## config.mk

```make
export PLATFORM = asap7
export DESIGN_NAME = isb_prefetch_sched_flat
export DESIGN_NICKNAME = d
export VERILOG_FILES = /design/src/rtl/isb_prefetch_sched_if.sv /design/src/rtl/isb_prefetch_sched.sv /design/src/flat_wrapper.sv
export SDC_FILE = /design/constraint.sdc
export NUM_CORES = 1
export LEC_CHECK = 0
export BUFFER_PORTS_ARGS = -buffer_cell BUFx2_ASAP7_75t_R
export CORE_UTILIZATION = 50
export CORNER = TC
export CTS_BUF_LIST = BUFx8_ASAP7_75t_R BUFx16f_ASAP7_75t_R
export DETAILED_ROUTE_END_ITERATION = 10
export GPL_TIMING_DRIVEN = 0
export PLACE_DENSITY_LB_ADDON = 0.1
export SYNTH_ARGS = -nofsm -noshare
export SYNTH_HDL_FRONTEND = slang
export SYNTH_SLANG_ARGS = --single-unit
export TNS_END_PERCENT = 5
```

## constraint.sdc

```tcl
# times in ps, capacitances in fF
create_clock -name clk -period 1294 [get_ports clk]
set_input_delay 258.8 -clock clk [delete_from_list [all_inputs] [get_ports clk]]
set_output_delay 258.8 -clock clk [all_outputs]
set_load 1 [all_outputs]
```

## src/rtl/isb_prefetch_sched_if.sv

```systemverilog
// Interface bundle for isb_prefetch_sched: prefetch candidates, demand access
// handshake and the shared memory request/response port.
//   master : isb + demand requester + memory model (drives inputs of the scheduler)
//   slave  : the scheduler itself
interface isb_prefetch_sched_if #(
  parameter int unsigned AW   = 16,
  parameter int unsigned CNTW = 8
);
  logic            pf_v;
  logic [AW-1:0]   pf_addr;
  logic            dem_v;
  logic [AW-1:0]   dem_addr;
  logic            dem_ready;
  logic            dem_done;
  logic            dem_hit;
  logic            mem_req_v;
  logic [AW-1:0]   mem_req_addr;
  logic            mem_req_pf;
  logic            mem_req_ready;
  logic            mem_resp_v;
  logic [CNTW-1:0] pf_drop_cnt;

  modport master (
    output pf_v, pf_addr, dem_v, dem_addr, mem_req_ready, mem_resp_v,
    input  dem_ready, dem_done, dem_hit, mem_req_v, mem_req_addr, mem_req_pf, pf_drop_cnt
  );

  modport slave (
    input  pf_v, pf_addr, dem_v, dem_addr, mem_req_ready, mem_resp_v,
    output dem_ready, dem_done, dem_hit, mem_req_v, mem_req_addr, mem_req_pf, pf_drop_cnt
  );
endinterface

```

## src/rtl/isb_prefetch_sched.sv

```systemverilog
// Prefetch/demand scheduler for the ISB. Prefetch candidates are parked in a
// small stream buffer and issued to memory only when no demand is waiting;
// demands that hit a prefetched line complete from the buffer. One memory
// request is outstanding at a time.
// Ports:
//   clk, rst_n : clock, synchronous active-low reset
//   bus        : slave side of isb_prefetch_sched_if (pf_*, dem_*, mem_*, pf_drop_cnt)
module isb_prefetch_sched #(
  parameter int unsigned DEPTH = 4,
  parameter int unsigned AW    = 16,
  parameter int unsigned CNTW  = 8
) (
  input logic                 clk,
  input logic                 rst_n,
  isb_prefetch_sched_if.slave bus
);
  localparam int unsigned IW = (DEPTH > 1) ? $clog2(DEPTH) : 1;

  typedef enum logic [2:0] {S_IDLE, S_DEM_REQ, S_DEM_WAIT, S_PF_REQ, S_PF_WAIT} state_t;
  typedef enum logic [1:0] {ST_PEND, ST_ISSUED, ST_READY} slot_st_t;

  state_t           state_q, state_d;
  logic [AW-1:0]    dem_addr_q, dem_addr_d;
  logic [IW-1:0]    pf_idx_q, pf_idx_d;
  logic [DEPTH-1:0] slot_vld_q, slot_vld_d;
  slot_st_t         slot_st_q [DEPTH];
  slot_st_t         slot_st_d [DEPTH];
  logic [AW-1:0]    slot_addr_q [DEPTH];
  logic [AW-1:0]    slot_addr_d [DEPTH];
  logic [CNTW-1:0]  drop_cnt_q, drop_cnt_d;

  logic            mem_req_v_q, mem_req_v_d;
  logic            mem_req_pf_q, mem_req_pf_d;
  logic [AW-1:0]   mem_req_addr_q, mem_req_addr_d;
  logic            dem_done_q, dem_done_d;
  logic            dem_hit_q, dem_hit_d;

  logic            dem_acc_c, hit_c, dup_c;
  logic            m_found, p_found, f_found, r_found;
  logic [IW-1:0]   m_idx, p_idx, f_idx, r_idx;

  // State and datapath registers
  always_ff @(posedge clk) begin
    if (!rst_n) begin
      state_q        <= S_IDLE;
      dem_addr_q     <= '0;
      pf_idx_q       <= '0;
      slot_vld_q     <= '0;
      drop_cnt_q     <= '0;
      mem_req_v_q    <= 1'b0;
      mem_req_pf_q   <= 1'b0;
      mem_req_addr_q <= '0;
      dem_done_q     <= 1'b0;
      dem_hit_q      <= 1'b0;
      for (int unsigned i = 0; i < DEPTH; i++) begin
        slot_st_q[IW'(i)]   <= ST_PEND;
        slot_addr_q[IW'(i)] <= '0;
      end
    end else begin
      state_q        <= state_d;
      dem_addr_q     <= dem_addr_d;
      pf_idx_q       <= pf_idx_d;
      slot_vld_q     <= slot_vld_d;
      drop_cnt_q     <= drop_cnt_d;
      mem_req_v_q    <= mem_req_v_d;
      mem_req_pf_q   <= mem_req_pf_d;
      mem_req_addr_q <= mem_req_addr_d;
      dem_done_q     <= dem_done_d;
      dem_hit_q      <= dem_hit_d;
      for (int unsigned i = 0; i < DEPTH; i++) begin
        slot_st_q[IW'(i)]   <= slot_st_d[IW'(i)];
        slot_addr_q[IW'(i)] <= slot_addr_d[IW'(i)];
      end
    end
  end

  // Next state, slot buffer updates and candidate insertion
  always_comb begin
    state_d     = state_q;
    dem_addr_d  = dem_addr_q;
    pf_idx_d    = pf_idx_q;
    slot_vld_d  = slot_vld_q;
    slot_st_d   = slot_st_q;
    slot_addr_d = slot_addr_q;
    drop_cnt_d  = drop_cnt_q;
    hit_c       = 1'b0;
    dup_c       = 1'b0;
    m_found = 1'b0; m_idx = '0;
    p_found = 1'b0; p_idx = '0;
    f_found = 1'b0; f_idx = '0;
    r_found = 1'b0; r_idx = '0;
    dem_acc_c = bus.dem_v && (state_q == S_IDLE);

    // Lookups all use slot state at the start of the cycle
    for (int unsigned i = 0; i < DEPTH; i++) begin
      if (slot_vld_q[IW'(i)] && (slot_addr_q[IW'(i)] == bus.dem_addr) && !m_found) begin
        m_found = 1'b1; m_idx = IW'(i);
      end
      if (slot_vld_q[IW'(i)] && (slot_st_q[IW'(i)] == ST_PEND) && !p_found) begin
        p_found = 1'b1; p_idx = IW'(i);
      end
      if (!slot_vld_q[IW'(i)] && !f_found) begin
        f_found = 1'b1; f_idx = IW'(i);
      end
      if (slot_vld_q[IW'(i)] && (slot_addr_q[IW'(i)] == bus.pf_addr)) dup_c = 1'b1;
    end

    case (state_q)
      S_IDLE: begin
        if (dem_acc_c) begin
          if (m_found && (slot_st_q[m_idx] == ST_READY)) begin
            slot_vld_d[m_idx] = 1'b0;
            hit_c             = 1'b1;
          end else begin
            // A pending candidate for the same line is promoted to the demand
            if (m_found && (slot_st_q[m_idx] == ST_PEND)) slot_vld_d[m_idx] = 1'b0;
            dem_addr_d = bus.dem_addr;
            state_d    = S_DEM_REQ;
          end
        end else if (p_found) begin
          pf_idx_d = p_idx;
          state_d  = S_PF_REQ;
        end
      end
      S_DEM_REQ:  if (bus.mem_req_ready) state_d = S_DEM_WAIT;
      S_DEM_WAIT: if (bus.mem_resp_v)    state_d = S_IDLE;
      S_PF_REQ: begin
        if (bus.mem_req_ready) begin
          slot_st_d[pf_idx_q] = ST_ISSUED;
          state_d             = S_PF_WAIT;
        end
      end
      S_PF_WAIT: begin
        if (bus.mem_resp_v) begin
          slot_st_d[pf_idx_q] = ST_READY;
          state_d             = S_IDLE;
        end
      end
      default: state_d = S_IDLE;
    endcase

    // Replacement victim: lowest READY slot, excluding one being freed by a hit
    for (int unsigned i = 0; i < DEPTH; i++) begin
      if (slot_vld_q[IW'(i)] && (slot_st_q[IW'(i)] == ST_READY) &&
          !(hit_c && (m_idx == IW'(i))) && !r_found) begin
        r_found = 1'b1; r_idx = IW'(i);
      end
    end

    if (bus.pf_v) begin
      if (((state_q == S_DEM_REQ) || (state_q == S_DEM_WAIT)) && (bus.pf_addr == dem_addr_q))
        dup_c = 1'b1;
      if (dem_acc_c && (bus.pf_addr == bus.dem_addr)) dup_c = 1'b1;
      if (!dup_c) begin
        if (f_found) begin
          slot_vld_d[f_idx]  = 1'b1;
          slot_st_d[f_idx]   = ST_PEND;
          slot_addr_d[f_idx] = bus.pf_addr;
        end else if (r_found) begin
          slot_st_d[r_idx]   = ST_PEND;
          slot_addr_d[r_idx] = bus.pf_addr;
        end else if (drop_cnt_q != {CNTW{1'b1}}) begin
          drop_cnt_d = drop_cnt_q + CNTW'(1);
        end
      end
    end
  end

  // Registered outputs derived from the upcoming state
  always_comb begin
    mem_req_v_d    = (state_d == S_DEM_REQ) || (state_d == S_PF_REQ);
    mem_req_pf_d   = (state_d == S_PF_REQ);
    mem_req_addr_d = '0;
    if (state_d == S_DEM_REQ)     mem_req_addr_d = dem_addr_d;
    else if (state_d == S_PF_REQ) mem_req_addr_d = slot_addr_q[pf_idx_d];
    dem_done_d = hit_c || ((state_q == S_DEM_WAIT) && bus.mem_resp_v);
    dem_hit_d  = hit_c;
  end

  assign bus.dem_ready    = (state_q == S_IDLE);
  assign bus.dem_done     = dem_done_q;
  assign bus.dem_hit      = dem_hit_q;
  assign bus.mem_req_v    = mem_req_v_q;
  assign bus.mem_req_pf   = mem_req_pf_q;
  assign bus.mem_req_addr = mem_req_addr_q;
  assign bus.pf_drop_cnt  = drop_cnt_q;
endmodule
```

## src/flat_wrapper.sv

```systemverilog
// flat-port wrapper written by rule: the top's interface ports become plain ports
module isb_prefetch_sched_flat 
#(
  parameter int unsigned DEPTH = 4,
  parameter int unsigned AW    = 16,
  parameter int unsigned CNTW  = 8
)
  (clk, rst_n, bus_pf_v, bus_pf_addr, bus_dem_v, bus_dem_addr, bus_mem_req_ready, bus_mem_resp_v, bus_dem_ready, bus_dem_done, bus_dem_hit, bus_mem_req_v, bus_mem_req_addr, bus_mem_req_pf, bus_pf_drop_cnt);
  isb_prefetch_sched_if #(.AW(AW), .CNTW(CNTW)) bus_i ();
  input logic clk;
  input logic rst_n;
  input wire logic [$bits(bus_i.pf_v)-1:0] bus_pf_v;
  input wire logic [$bits(bus_i.pf_addr)-1:0] bus_pf_addr;
  input wire logic [$bits(bus_i.dem_v)-1:0] bus_dem_v;
  input wire logic [$bits(bus_i.dem_addr)-1:0] bus_dem_addr;
  input wire logic [$bits(bus_i.mem_req_ready)-1:0] bus_mem_req_ready;
  input wire logic [$bits(bus_i.mem_resp_v)-1:0] bus_mem_resp_v;
  output wire logic [$bits(bus_i.dem_ready)-1:0] bus_dem_ready;
  output wire logic [$bits(bus_i.dem_done)-1:0] bus_dem_done;
  output wire logic [$bits(bus_i.dem_hit)-1:0] bus_dem_hit;
  output wire logic [$bits(bus_i.mem_req_v)-1:0] bus_mem_req_v;
  output wire logic [$bits(bus_i.mem_req_addr)-1:0] bus_mem_req_addr;
  output wire logic [$bits(bus_i.mem_req_pf)-1:0] bus_mem_req_pf;
  output wire logic [$bits(bus_i.pf_drop_cnt)-1:0] bus_pf_drop_cnt;
  assign bus_i.pf_v = bus_pf_v;
  assign bus_i.pf_addr = bus_pf_addr;
  assign bus_i.dem_v = bus_dem_v;
  assign bus_i.dem_addr = bus_dem_addr;
  assign bus_i.mem_req_ready = bus_mem_req_ready;
  assign bus_i.mem_resp_v = bus_mem_resp_v;
  assign bus_dem_ready = bus_i.dem_ready;
  assign bus_dem_done = bus_i.dem_done;
  assign bus_dem_hit = bus_i.dem_hit;
  assign bus_mem_req_v = bus_i.mem_req_v;
  assign bus_mem_req_addr = bus_i.mem_req_addr;
  assign bus_mem_req_pf = bus_i.mem_req_pf;
  assign bus_pf_drop_cnt = bus_i.pf_drop_cnt;
  isb_prefetch_sched #(.DEPTH(DEPTH), .AW(AW), .CNTW(CNTW)) u_core (.clk(clk), .rst_n(rst_n), .bus(bus_i));
endmodule
```

## asap7_excerpts/config.mk

```make
# Some lines of asap7/config.mk
# The design's config.mk overrides what is set with ?=.
export DONT_USE_CELLS          = *x1p*_ASAP7* *xp*_ASAP7*
export DONT_USE_CELLS          += SDF* ICG*
export PLACE_DENSITY ?= 0.60
export MIN_ROUTING_LAYER       ?= M2
export MIN_CLK_ROUTING_LAYER   ?= M4
export MAX_ROUTING_LAYER       ?= M7
```

## asap7_excerpts/tech.lef

```lef
# Some lines of asap7/lef/asap7_tech_1x_201209.lef
LAYER M2
  TYPE ROUTING ;
  DIRECTION HORIZONTAL ;
  WIDTH 0.018 ;
  PITCH 0.045 0.036 ;
END M2
LAYER M3
  TYPE ROUTING ;
  DIRECTION VERTICAL ;
  PITCH 0.036 ;
  WIDTH 0.018 ;
END M3
LAYER M4
  TYPE ROUTING ;
  DIRECTION HORIZONTAL ;
  PITCH 0.048 ;
  WIDTH 0.024 ;
END M4
LAYER M5
  TYPE ROUTING ;
  DIRECTION VERTICAL ;
  PITCH 0.048 ;
  WIDTH 0.024 ;
END M5
LAYER M6
  TYPE ROUTING ;
  DIRECTION HORIZONTAL ;
  PITCH 0.064 ;
  WIDTH 0.032 ;
END M6
LAYER M7
  TYPE ROUTING ;
  DIRECTION VERTICAL ;
  PITCH 0.064 ;
  WIDTH 0.032 ;
  TYPE ROUTING ;
  DIRECTION VERTICAL ;
END M7
# Some lines of asap7/lef/asap7sc7p5t_28_R_1x_220121a.lef
SITE asap7sc7p5t
  CLASS CORE ;
  SIZE 0.054 BY 0.270 ;
END asap7sc7p5t
```

## asap7_excerpts/setRC.tcl

```tcl
# Some lines of asap7/setRC.tcl
# Resistance in kohm and capacitance in fF, per um of wire. Final timing uses extracted values instead.
set_layer_rc -layer M2 -resistance 4.62311E-02 -capacitance 1.84542E-01
set_layer_rc -layer M3 -resistance 3.63251E-02 -capacitance 1.53955E-01
set_layer_rc -layer M4 -resistance 2.03083E-02 -capacitance 1.89434E-01
set_layer_rc -layer M5 -resistance 1.93005E-02 -capacitance 1.71593E-01
set_layer_rc -layer M6 -resistance 1.18619E-02 -capacitance 1.76146E-01
set_layer_rc -layer M7 -resistance 1.25311E-02 -capacitance 1.47030E-01
set_wire_rc -signal -resistance 3.23151E-02 -capacitance 1.73323E-01
set_wire_rc -clock -resistance 5.13971E-02 -capacitance 1.44549E-01
```

## asap7_excerpts/cells.lib

```liberty
/* Parts of the Liberty data used for synthesis and timing (excerpt, values as in the source). It
   holds, for a selection of cell families, the type with the most total area after synthesis. Some
   cells of the worst setup path after layout are included. Delay tables are given for some arcs of
   that path, cut to the rows and columns near its slews and loads. Of an arc's conditions, only
   those that set its delay on the path are kept. Further tables are examples, with their first few
   index points only. All files have the units and conditions of the first. Everything else is left
   out. */
/* asap7/lib/NLDM/asap7sc7p5t_AO_RVT_TT_nldm_211120.lib.gz */
library (asap7sc7p5t_AO_RVT_TT_nldm_211120) {
  delay_model : table_lookup;
  capacitive_load_unit (1,ff);
  leakage_power_unit : "1pW";
  time_unit : "1ps";
  voltage_unit : "1V";
  nom_temperature : 25;
  nom_voltage : 0.7;
  operating_conditions (PVT_0P7V_25C) {
    process : 1;
    temperature : 25;
    voltage : 0.7;
  }
  cell (AOI21x1_ASAP7_75t_R) {
    area : 0.11664;
    leakage_power () {
      value : 126.959;
    }
    pin (Y) {
      direction : output;
      function : "(!A1 * !B) + (!A2 * !B)";
    }
    pin (A1) {
      direction : input;
      capacitance : 1.11252;
      rise_capacitance : 1.09883;
      fall_capacitance : 1.11252;
    }
    pin (A2) {
      direction : input;
      capacitance : 0.963289;
      rise_capacitance : 0.963289;
      fall_capacitance : 0.962465;
    }
    pin (B) {
      direction : input;
      capacitance : 1.13437;
      rise_capacitance : 1.13437;
      fall_capacitance : 1.1324;
    }
  }
}
/* asap7/lib/NLDM/asap7sc7p5t_INVBUF_RVT_TT_nldm_220122.lib.gz */
library (asap7sc7p5t_INVBUF_RVT_TT_nldm_211120) {
  lu_table_template (delay_template_7x7_x1) {
    variable_1 : input_net_transition;
    variable_2 : total_output_net_capacitance;
  }
  cell (BUFx2_ASAP7_75t_R) {
    area : 0.0729;
    pin (Y) {
      direction : output;
      function : "A";
      timing () {
        related_pin : "A";
        timing_sense : positive_unate;
        timing_type : combinational;
        cell_fall (delay_template_7x7_x1) {
          index_1 ("5, 10");
          index_2 ("2.88, 5.76, 11.52");
          values ( \
            "21.5177, 26.7805, 36.4587", \
            "23.2247, 28.4881, 38.1668" \
          );
        }
      }
    }
    pin (A) {
      direction : input;
      capacitance : 0.534279;
      rise_capacitance : 0.534279;
      fall_capacitance : 0.53423;
    }
  }
  cell (INVx1_ASAP7_75t_R) {
    area : 0.04374;
    pin (Y) {
      direction : output;
      function : "!A";
      timing () {
        related_pin : "A";
        timing_sense : negative_unate;
        timing_type : combinational;
        cell_rise (delay_template_7x7_x1) {
          index_1 ("20, 40, 80");
          index_2 ("1.44, 2.88, 5.76");
          values ( \
            "15.2686, 21.1646, 32.4575", \
            "20.6986, 28.2361, 39.9619", \
            "28.1233, 38.7407, 54.3196" \
          );
        }
      }
    }
    pin (A) {
      direction : input;
      capacitance : 0.619928;
      rise_capacitance : 0.619928;
      fall_capacitance : 0.619647;
    }
  }
}
/* asap7/lib/NLDM/asap7sc7p5t_OA_RVT_TT_nldm_211120.lib.gz */
library (asap7sc7p5t_OA_RVT_TT_nldm_211120) {
  lu_table_template (delay_template_7x7_x1) {
    variable_1 : input_net_transition;
    variable_2 : total_output_net_capacitance;
  }
  cell (OA21x2_ASAP7_75t_R) {
    area : 0.10206;
    leakage_power () {
      value : 177.822;
    }
    pin (Y) {
      direction : output;
      function : "(A1 * B) + (A2 * B)";
      timing () {
        related_pin : "A2";
        timing_sense : positive_unate;
        timing_type : combinational;
        cell_fall (delay_template_7x7_x1) {
          index_1 ("20, 40");
          index_2 ("1.44, 2.88, 5.76");
          values ( \
            "28.2634, 31.7266, 37.4671", \
            "34.282, 37.7652, 43.53" \
          );
        }
      }
    }
    pin (A1) {
      direction : input;
      capacitance : 0.554684;
      rise_capacitance : 0.547145;
      fall_capacitance : 0.554684;
    }
    pin (A2) {
      direction : input;
      capacitance : 0.584891;
      rise_capacitance : 0.583924;
      fall_capacitance : 0.584891;
    }
    pin (B) {
      direction : input;
      capacitance : 0.572654;
      rise_capacitance : 0.572654;
      fall_capacitance : 0.565111;
    }
  }
}
/* asap7/lib/NLDM/asap7sc7p5t_SEQ_RVT_TT_nldm_220123.lib */
library (asap7sc7p5t_SEQ_RVT_TT_nldm_220123) {
  power_lut_template (passive_power_template_7x1) {
    variable_1 : input_transition_time;
  }
  cell (DFFHQNx1_ASAP7_75t_R) {
    area : 0.2916;
    leakage_power () {
      value : 229.737;
    }
    pin (QN) {
      direction : output;
      function : "IQN";
    }
    pin (CLK) {
      direction : input;
      capacitance : 0.474736;
      rise_capacitance : 0.474467;
      fall_capacitance : 0.474736;
      internal_power () {
        when : "(!D * !QN)";
        fall_power (passive_power_template_7x1) {
          index_1 ("5, 10, 20");
          values ( \
            "0.573837, 0.570405, 0.564506" \
          );
        }
      }
    }
    pin (D) {
      direction : input;
      capacitance : 0.558822;
      rise_capacitance : 0.558822;
      fall_capacitance : 0.555706;
    }
    ff (IQN,IQNN) {
      clocked_on : "CLK";
      next_state : "!D";
    }
  }
}
/* asap7/lib/NLDM/asap7sc7p5t_SIMPLE_RVT_TT_nldm_211120.lib.gz */
library (asap7sc7p5t_SIMPLE_RVT_TT_nldm_211120) {
  lu_table_template (delay_template_7x7_x1) {
    variable_1 : input_net_transition;
    variable_2 : total_output_net_capacitance;
  }
  cell (AND3x1_ASAP7_75t_R) {
    area : 0.08748;
    pin (Y) {
      direction : output;
      function : "(A * B * C)";
      timing () {
        related_pin : "A";
        timing_sense : positive_unate;
        timing_type : combinational;
        cell_fall (delay_template_7x7_x1) {
          index_1 ("10, 20, 40");
          index_2 ("0.72, 1.44");
          values ( \
            "15.6351, 18.288", \
            "18.9512, 21.6271", \
            "23.537, 26.3348" \
          );
        }
      }
    }
    pin (A) {
      direction : input;
      capacitance : 0.589755;
      rise_capacitance : 0.589102;
      fall_capacitance : 0.589755;
    }
    pin (B) {
      direction : input;
      capacitance : 0.553015;
      rise_capacitance : 0.553015;
      fall_capacitance : 0.541101;
    }
    pin (C) {
      direction : input;
      capacitance : 0.55229;
      rise_capacitance : 0.55229;
      fall_capacitance : 0.539277;
    }
  }
  cell (NAND2x1_ASAP7_75t_R) {
    area : 0.08748;
    leakage_power () {
      value : 91.2355;
    }
    pin (Y) {
      direction : output;
      function : "(!A) + (!B)";
    }
    pin (A) {
      direction : input;
      capacitance : 0.990183;
      rise_capacitance : 0.990183;
      fall_capacitance : 0.953971;
    }
    pin (B) {
      direction : input;
      capacitance : 0.990331;
      rise_capacitance : 0.988843;
      fall_capacitance : 0.990331;
    }
  }
  cell (OR4x1_ASAP7_75t_R) {
    area : 0.10206;
    pin (Y) {
      direction : output;
      function : "(A) + (B) + (C) + (D)";
      timing () {
        related_pin : "B";
        timing_sense : positive_unate;
        timing_type : combinational;
        cell_fall (delay_template_7x7_x1) {
          index_1 ("5, 10");
          index_2 ("0.72, 1.44, 2.88");
          values ( \
            "34.338, 38.4063, 45.0185", \
            "35.3552, 39.434, 46.0291" \
          );
        }
      }
    }
    pin (A) {
      direction : input;
      capacitance : 0.596175;
      rise_capacitance : 0.596175;
      fall_capacitance : 0.592498;
    }
    pin (B) {
      direction : input;
      capacitance : 0.551855;
      rise_capacitance : 0.541074;
      fall_capacitance : 0.551855;
    }
    pin (C) {
      direction : input;
      capacitance : 0.547777;
      rise_capacitance : 0.537029;
      fall_capacitance : 0.547777;
    }
    pin (D) {
      direction : input;
      capacitance : 0.567232;
      rise_capacitance : 0.554792;
      fall_capacitance : 0.567232;
    }
  }
  cell (XNOR2x2_ASAP7_75t_R) {
    area : 0.16038;
    leakage_power () {
      value : 236.537;
    }
    pin (Y) {
      direction : output;
      function : "(A * B) + (!A * !B)";
      timing () {
        related_pin : "B";
        timing_sense : negative_unate;
        timing_type : combinational;
        when : "!A";
        cell_fall (delay_template_7x7_x1) {
          index_1 ("40, 80");
          index_2 ("1.44, 2.88");
          values ( \
            "42.1618, 45.8018", \
            "47.7911, 51.4048" \
          );
        }
      }
    }
    pin (A) {
      direction : input;
      capacitance : 0.972655;
      rise_capacitance : 0.968393;
      fall_capacitance : 0.972655;
    }
    pin (B) {
      direction : input;
      capacitance : 0.940348;
      rise_capacitance : 0.940348;
      fall_capacitance : 0.83577;
    }
  }
}
```

# Use of the excerpt's cells after synthesis
[synth_cell_usage]
columns = ["lib_cell", "n", "total_area_um2"]
rows = [
  ["DFFHQNx1", 124, 36.158],
  ["XNOR2x2", 63, 10.104],
  ["AOI21x1", 70, 8.165],
  ["OA21x2", 65, 6.634],
  ["NAND2x1", 70, 6.124],
  ["AND3x1", 60, 5.249],
  ["BUFx2", 62, 4.520],
  ["INVx1", 80, 3.499],
  ["OR4x1", 22, 2.245],
  ["types not in the excerpt (35)", 410, 47.968],
  ["all cells", 1026, 130.666],
]

# Cell delays on the worst setup path of the routed design
# With extracted wires. A load is pins plus wire; the timer also models wire resistance, so a delay can differ from the table's value at that load.
[layout_launch]
path_kind = "input-to-reg"
input_arrival_ps = 258.8
[layout_path_arcs]
columns = ["lib_cell", "arc", "edge_in_out", "wire_delay_in_ps", "input_transition_ps", "load_fF", "cell_delay_ps", "t_out_ps"]
rows = [
  ["BUFx2", "A to Y", "rise to rise", 0.0, 0.1, 1.95, 16.4, 275.3],
  ["BUFx2", "A to Y", "rise to rise", 0.3, 13.1, 14.46, 44.8, 320.4],
  ["XNOR2x2", "B to Y", "rise to fall", 3.9, 72.4, 0.65, 44.7, 369.1],
  ["OR4x1", "B to Y", "fall to fall", 0.1, 10.0, 1.03, 37.1, 406.2],
  ["OR5x1", "E to Y", "fall to fall", 0.2, 16.2, 0.64, 47.2, 453.5],
  ["OR4x1", "D to Y", "fall to fall", 0.0, 15.2, 2.01, 45.1, 498.7],
  ["OA21x2", "A2 to Y", "fall to fall", 0.5, 23.8, 2.10, 30.9, 530.1],
  ["AND3x1", "A to Y", "fall to fall", 0.2, 13.9, 0.55, 16.3, 546.5],
  ["BUFx2", "A to Y", "fall to fall", 0.0, 7.4, 7.26, 28.7, 575.3],
  ["OA211x2", "C to Y", "fall to fall", 2.7, 32.4, 5.24, 55.1, 633.1],
  ["BUFx3", "A to Y", "fall to fall", 2.4, 31.4, 9.80, 35.6, 671.1],
  ["INVx1", "A to Y", "fall to rise", 0.5, 28.7, 3.98, 28.2, 699.8],
  ["OA211x2", "A2 to Y", "rise to rise", 0.2, 41.3, 0.67, 33.6, 733.6],
]
[layout_capture]
arrival_ps = 733.7
required_ps = 1353.1
setup_slack_ps = 619.4

==> results.cfg <==
[clocking]
postCtsSetupBuffers = 0
clk_path_buf_depth = 2
post_cts_resized = 0
cts_max_level = 4
root_buffer = BUFx8
cts_sinks = 124
clk_pin_slew_ps = 13
cts_made_buffers = 17
cts_tree = done
cts_hold_buf = 0
clock_latency_ps = 80

[sta]
finalSetupViolCount = 0
final.period_utilization = 0.521
fmax_ghz = 1.48
period_minus_slack_ps = 675
drv_slew = 0
rsz0062_at_grt = no
max-slew-margin-rel = 0.718
worstMarginPinSlew_ps = 90.2
tns_ps = 0
clock_skew_ps = 7.60
hold_violations = 0

[cells_and_area]
synthToLayoutAreaGrowth_pct = 10.9
antenna_cells = 0
final_cell_mix = 124 x DFFHQNx1, 107 x BUFx2, 80 x INVx1
layout_commonest_cell = DFFHQNx1
num-nets-final = 1128
fillers = 1442
drive_gt1_frac = 0.432

[yosys]
synth_seq_cells = 124
yosys_warnings = 1
synth_cells = 1026
avgSynthCellArea_um2 = 0.127
synth_nets = 1064
synth_cell_type_count = 44
synth_seq_area_share = 0.277
syn_area_um2 = 131

[detailed_routing]
via_count = 10300
drt_iter0_drc = 295
wl_per_cell_um = 3.15
antenna_left = 0
vias_per_cell = 8.41
drt_first_pass_iters = 4
drt-total-wl_um = 3840
drc = 0

[worst_setup_path]
crit_required_ps = 1353
criticalPathCategory = primary input to flop
worst-endpoint-arrival_ps = 734
cpPeakStageDelay_ps = 55
critPathSlowestCell = OA211x2
cp-end-kind = flop
cpMostUsedCell = BUFx2
path_max_fanout = 10
crit_buf_inv = 5
cp-start-kind = primary input
critical_path.top_delay_family = buffers and inverters
worstPathCellList = BUFx2, BUFx2, XNOR2x2, OR4x1, OR5x1, OR4x1, OA21x2, AND3x1, BUFx2, OA211x2, BUFx3, INVx1, OA211x2

[place]
hpwl_um = 2860
io_buffers = 45
place_congestion = 0.655

[floorplan]
coreArea_um2 = 256
initial_utilization = 0.510
die_w_um = 18.2
fp.dieH_um = 18.2
die-area_um2 = 330
num_rows = 59
io_pins = 67

[power]
powerDensity_mw_per_mm2 = 2560
p_leak_uw = 0.134
finalPower_uw = 371
ir_worst_vdd_v = 0.00196

[outcome]
outcome = completed

[global_routing]
grtUsageTotal = 0.141
grt_start_max_net_pins = 17
globalRouteOverflowTotal = 0
grt_first_pass_wirelength_um = 5460
grt_pass1_vias = 8874

[job]
drv_cap = 0

[hold_path]
hold_path.class = flop to flop
worst paths after layout:
check	from	end	slack (ps)	cells after the start
max	bus_pf_addr[5]	u_core.slot_addr_q[51]	619	13
min	u_core.bus.pf_drop_cnt[7]	u_core.bus.pf_drop_cnt[7]	57	1
max reg2reg	u_core.slot_vld_q[2]	u_core.slot_addr_q[23]	761	12
min reg2reg	u_core.bus.pf_drop_cnt[7]	u_core.bus.pf_drop_cnt[7]	57	1
where the power goes:
part,switching [uW],internal (uW)
clock network,61.3,111
registers,6.09,123
logic,34.1,35.7
total,101,270
state kept, by name (all words and copies together) (netlist names):
name / cells
u_core.pf_idx_q: 2
u_core.bus.pf_drop_cnt: 8
u_core.bus.dem_done: 1
u_core.bus.dem_hit: 1
u_core.state_q: 3
u_core.slot_addr_q: 64
u_core.slot_vld_q: 4
u_core.slot_st_q: 8
u_core.bus.mem_req_pf: 1
u_core.dem_addr_q: 16
u_core.bus.mem_req_addr: 16
metrics by stage:
stage | hold WS [ps] | instance area, um2 | utilization | std cells | setup WS, ps
after floorplan | 54.8 | 131 | - | 1026 | 631
after global placement | 57.5 | 137 | 0.536 | 1189 | 546
after detailed placement | 57.5 | 137 | 0.536 | 1189 | 550
after CTS | 57.6 | 145 | 0.565 | 1221 | 630
after global routing | 58.6 | 145 | 0.565 | 1221 | 614
final | 57.0 | 145 | 0.565 | 1221 | 619
routing by layer:
metal | wire length, um | vias to the layer above | GRT usage
M5 | 78 | 0 | 0.0246
M6 | 0 | 0 | 0
M3 | 1830 | 794 | 0.279
M2 | 1440 | 5692 | 0.338
M4 | 497 | 84 | 0.0427
M7 | 0 | - | 0
M1 | - | 3696 | -
kinds of logic after synthesis:
logic type      synth area share
xor+xnor                   0.145
simple gates               0.227
flops                      0.277
compound gates             0.255
buf+inv                   0.0963
area by class of cell:
class	count	area [um2]	share of cell area
timing repair buffer	45	3.28	0.0226
clock inverter	10	0.860	0.00594
sequential	124	36.2	0.250
tap	118	3.44	0.0238
clock buffer	22	6.62	0.0457
multi-input combinational	717	81.9	0.566
inverter	80	3.50	0.0242
buffer	105	9.08	0.0627
cells in the mapped netlist (all sizes together):
library cell	n	area, um2
AOI221	1	0.204
DFFHQN	124	36.2
OAI22	8	1.17
AOI22	8	1.17
NAND2	70	6.12
OA33	1	0.146
OA221	1	0.233
NOR3	2	0.321
AND5	7	1.34
OA21	65	6.63
XNOR2	63	10.1
OR4	22	2.25
AO31	2	0.467
OR2	11	0.962
OA222	3	0.525
AO32	20	2.33
OA22	3	0.437
BUF	105	9.08
AO222	1	0.175
AO33	2	0.292
OA211	45	5.25
OR5	11	1.28
AO22	8	1.05
AND4	23	2.36
AO211	2	0.467
AO21	39	3.41
AND3	60	5.25
AOI21	70	8.16
XOR2	54	8.82
AO221	5	0.744
INV	80	3.50
OAI21	4	0.467
OR3	27	2.36
NOR2	24	2.10
AND2	48	4.20
NAND3	7	1.12
(Power assumes the default switching activity.)
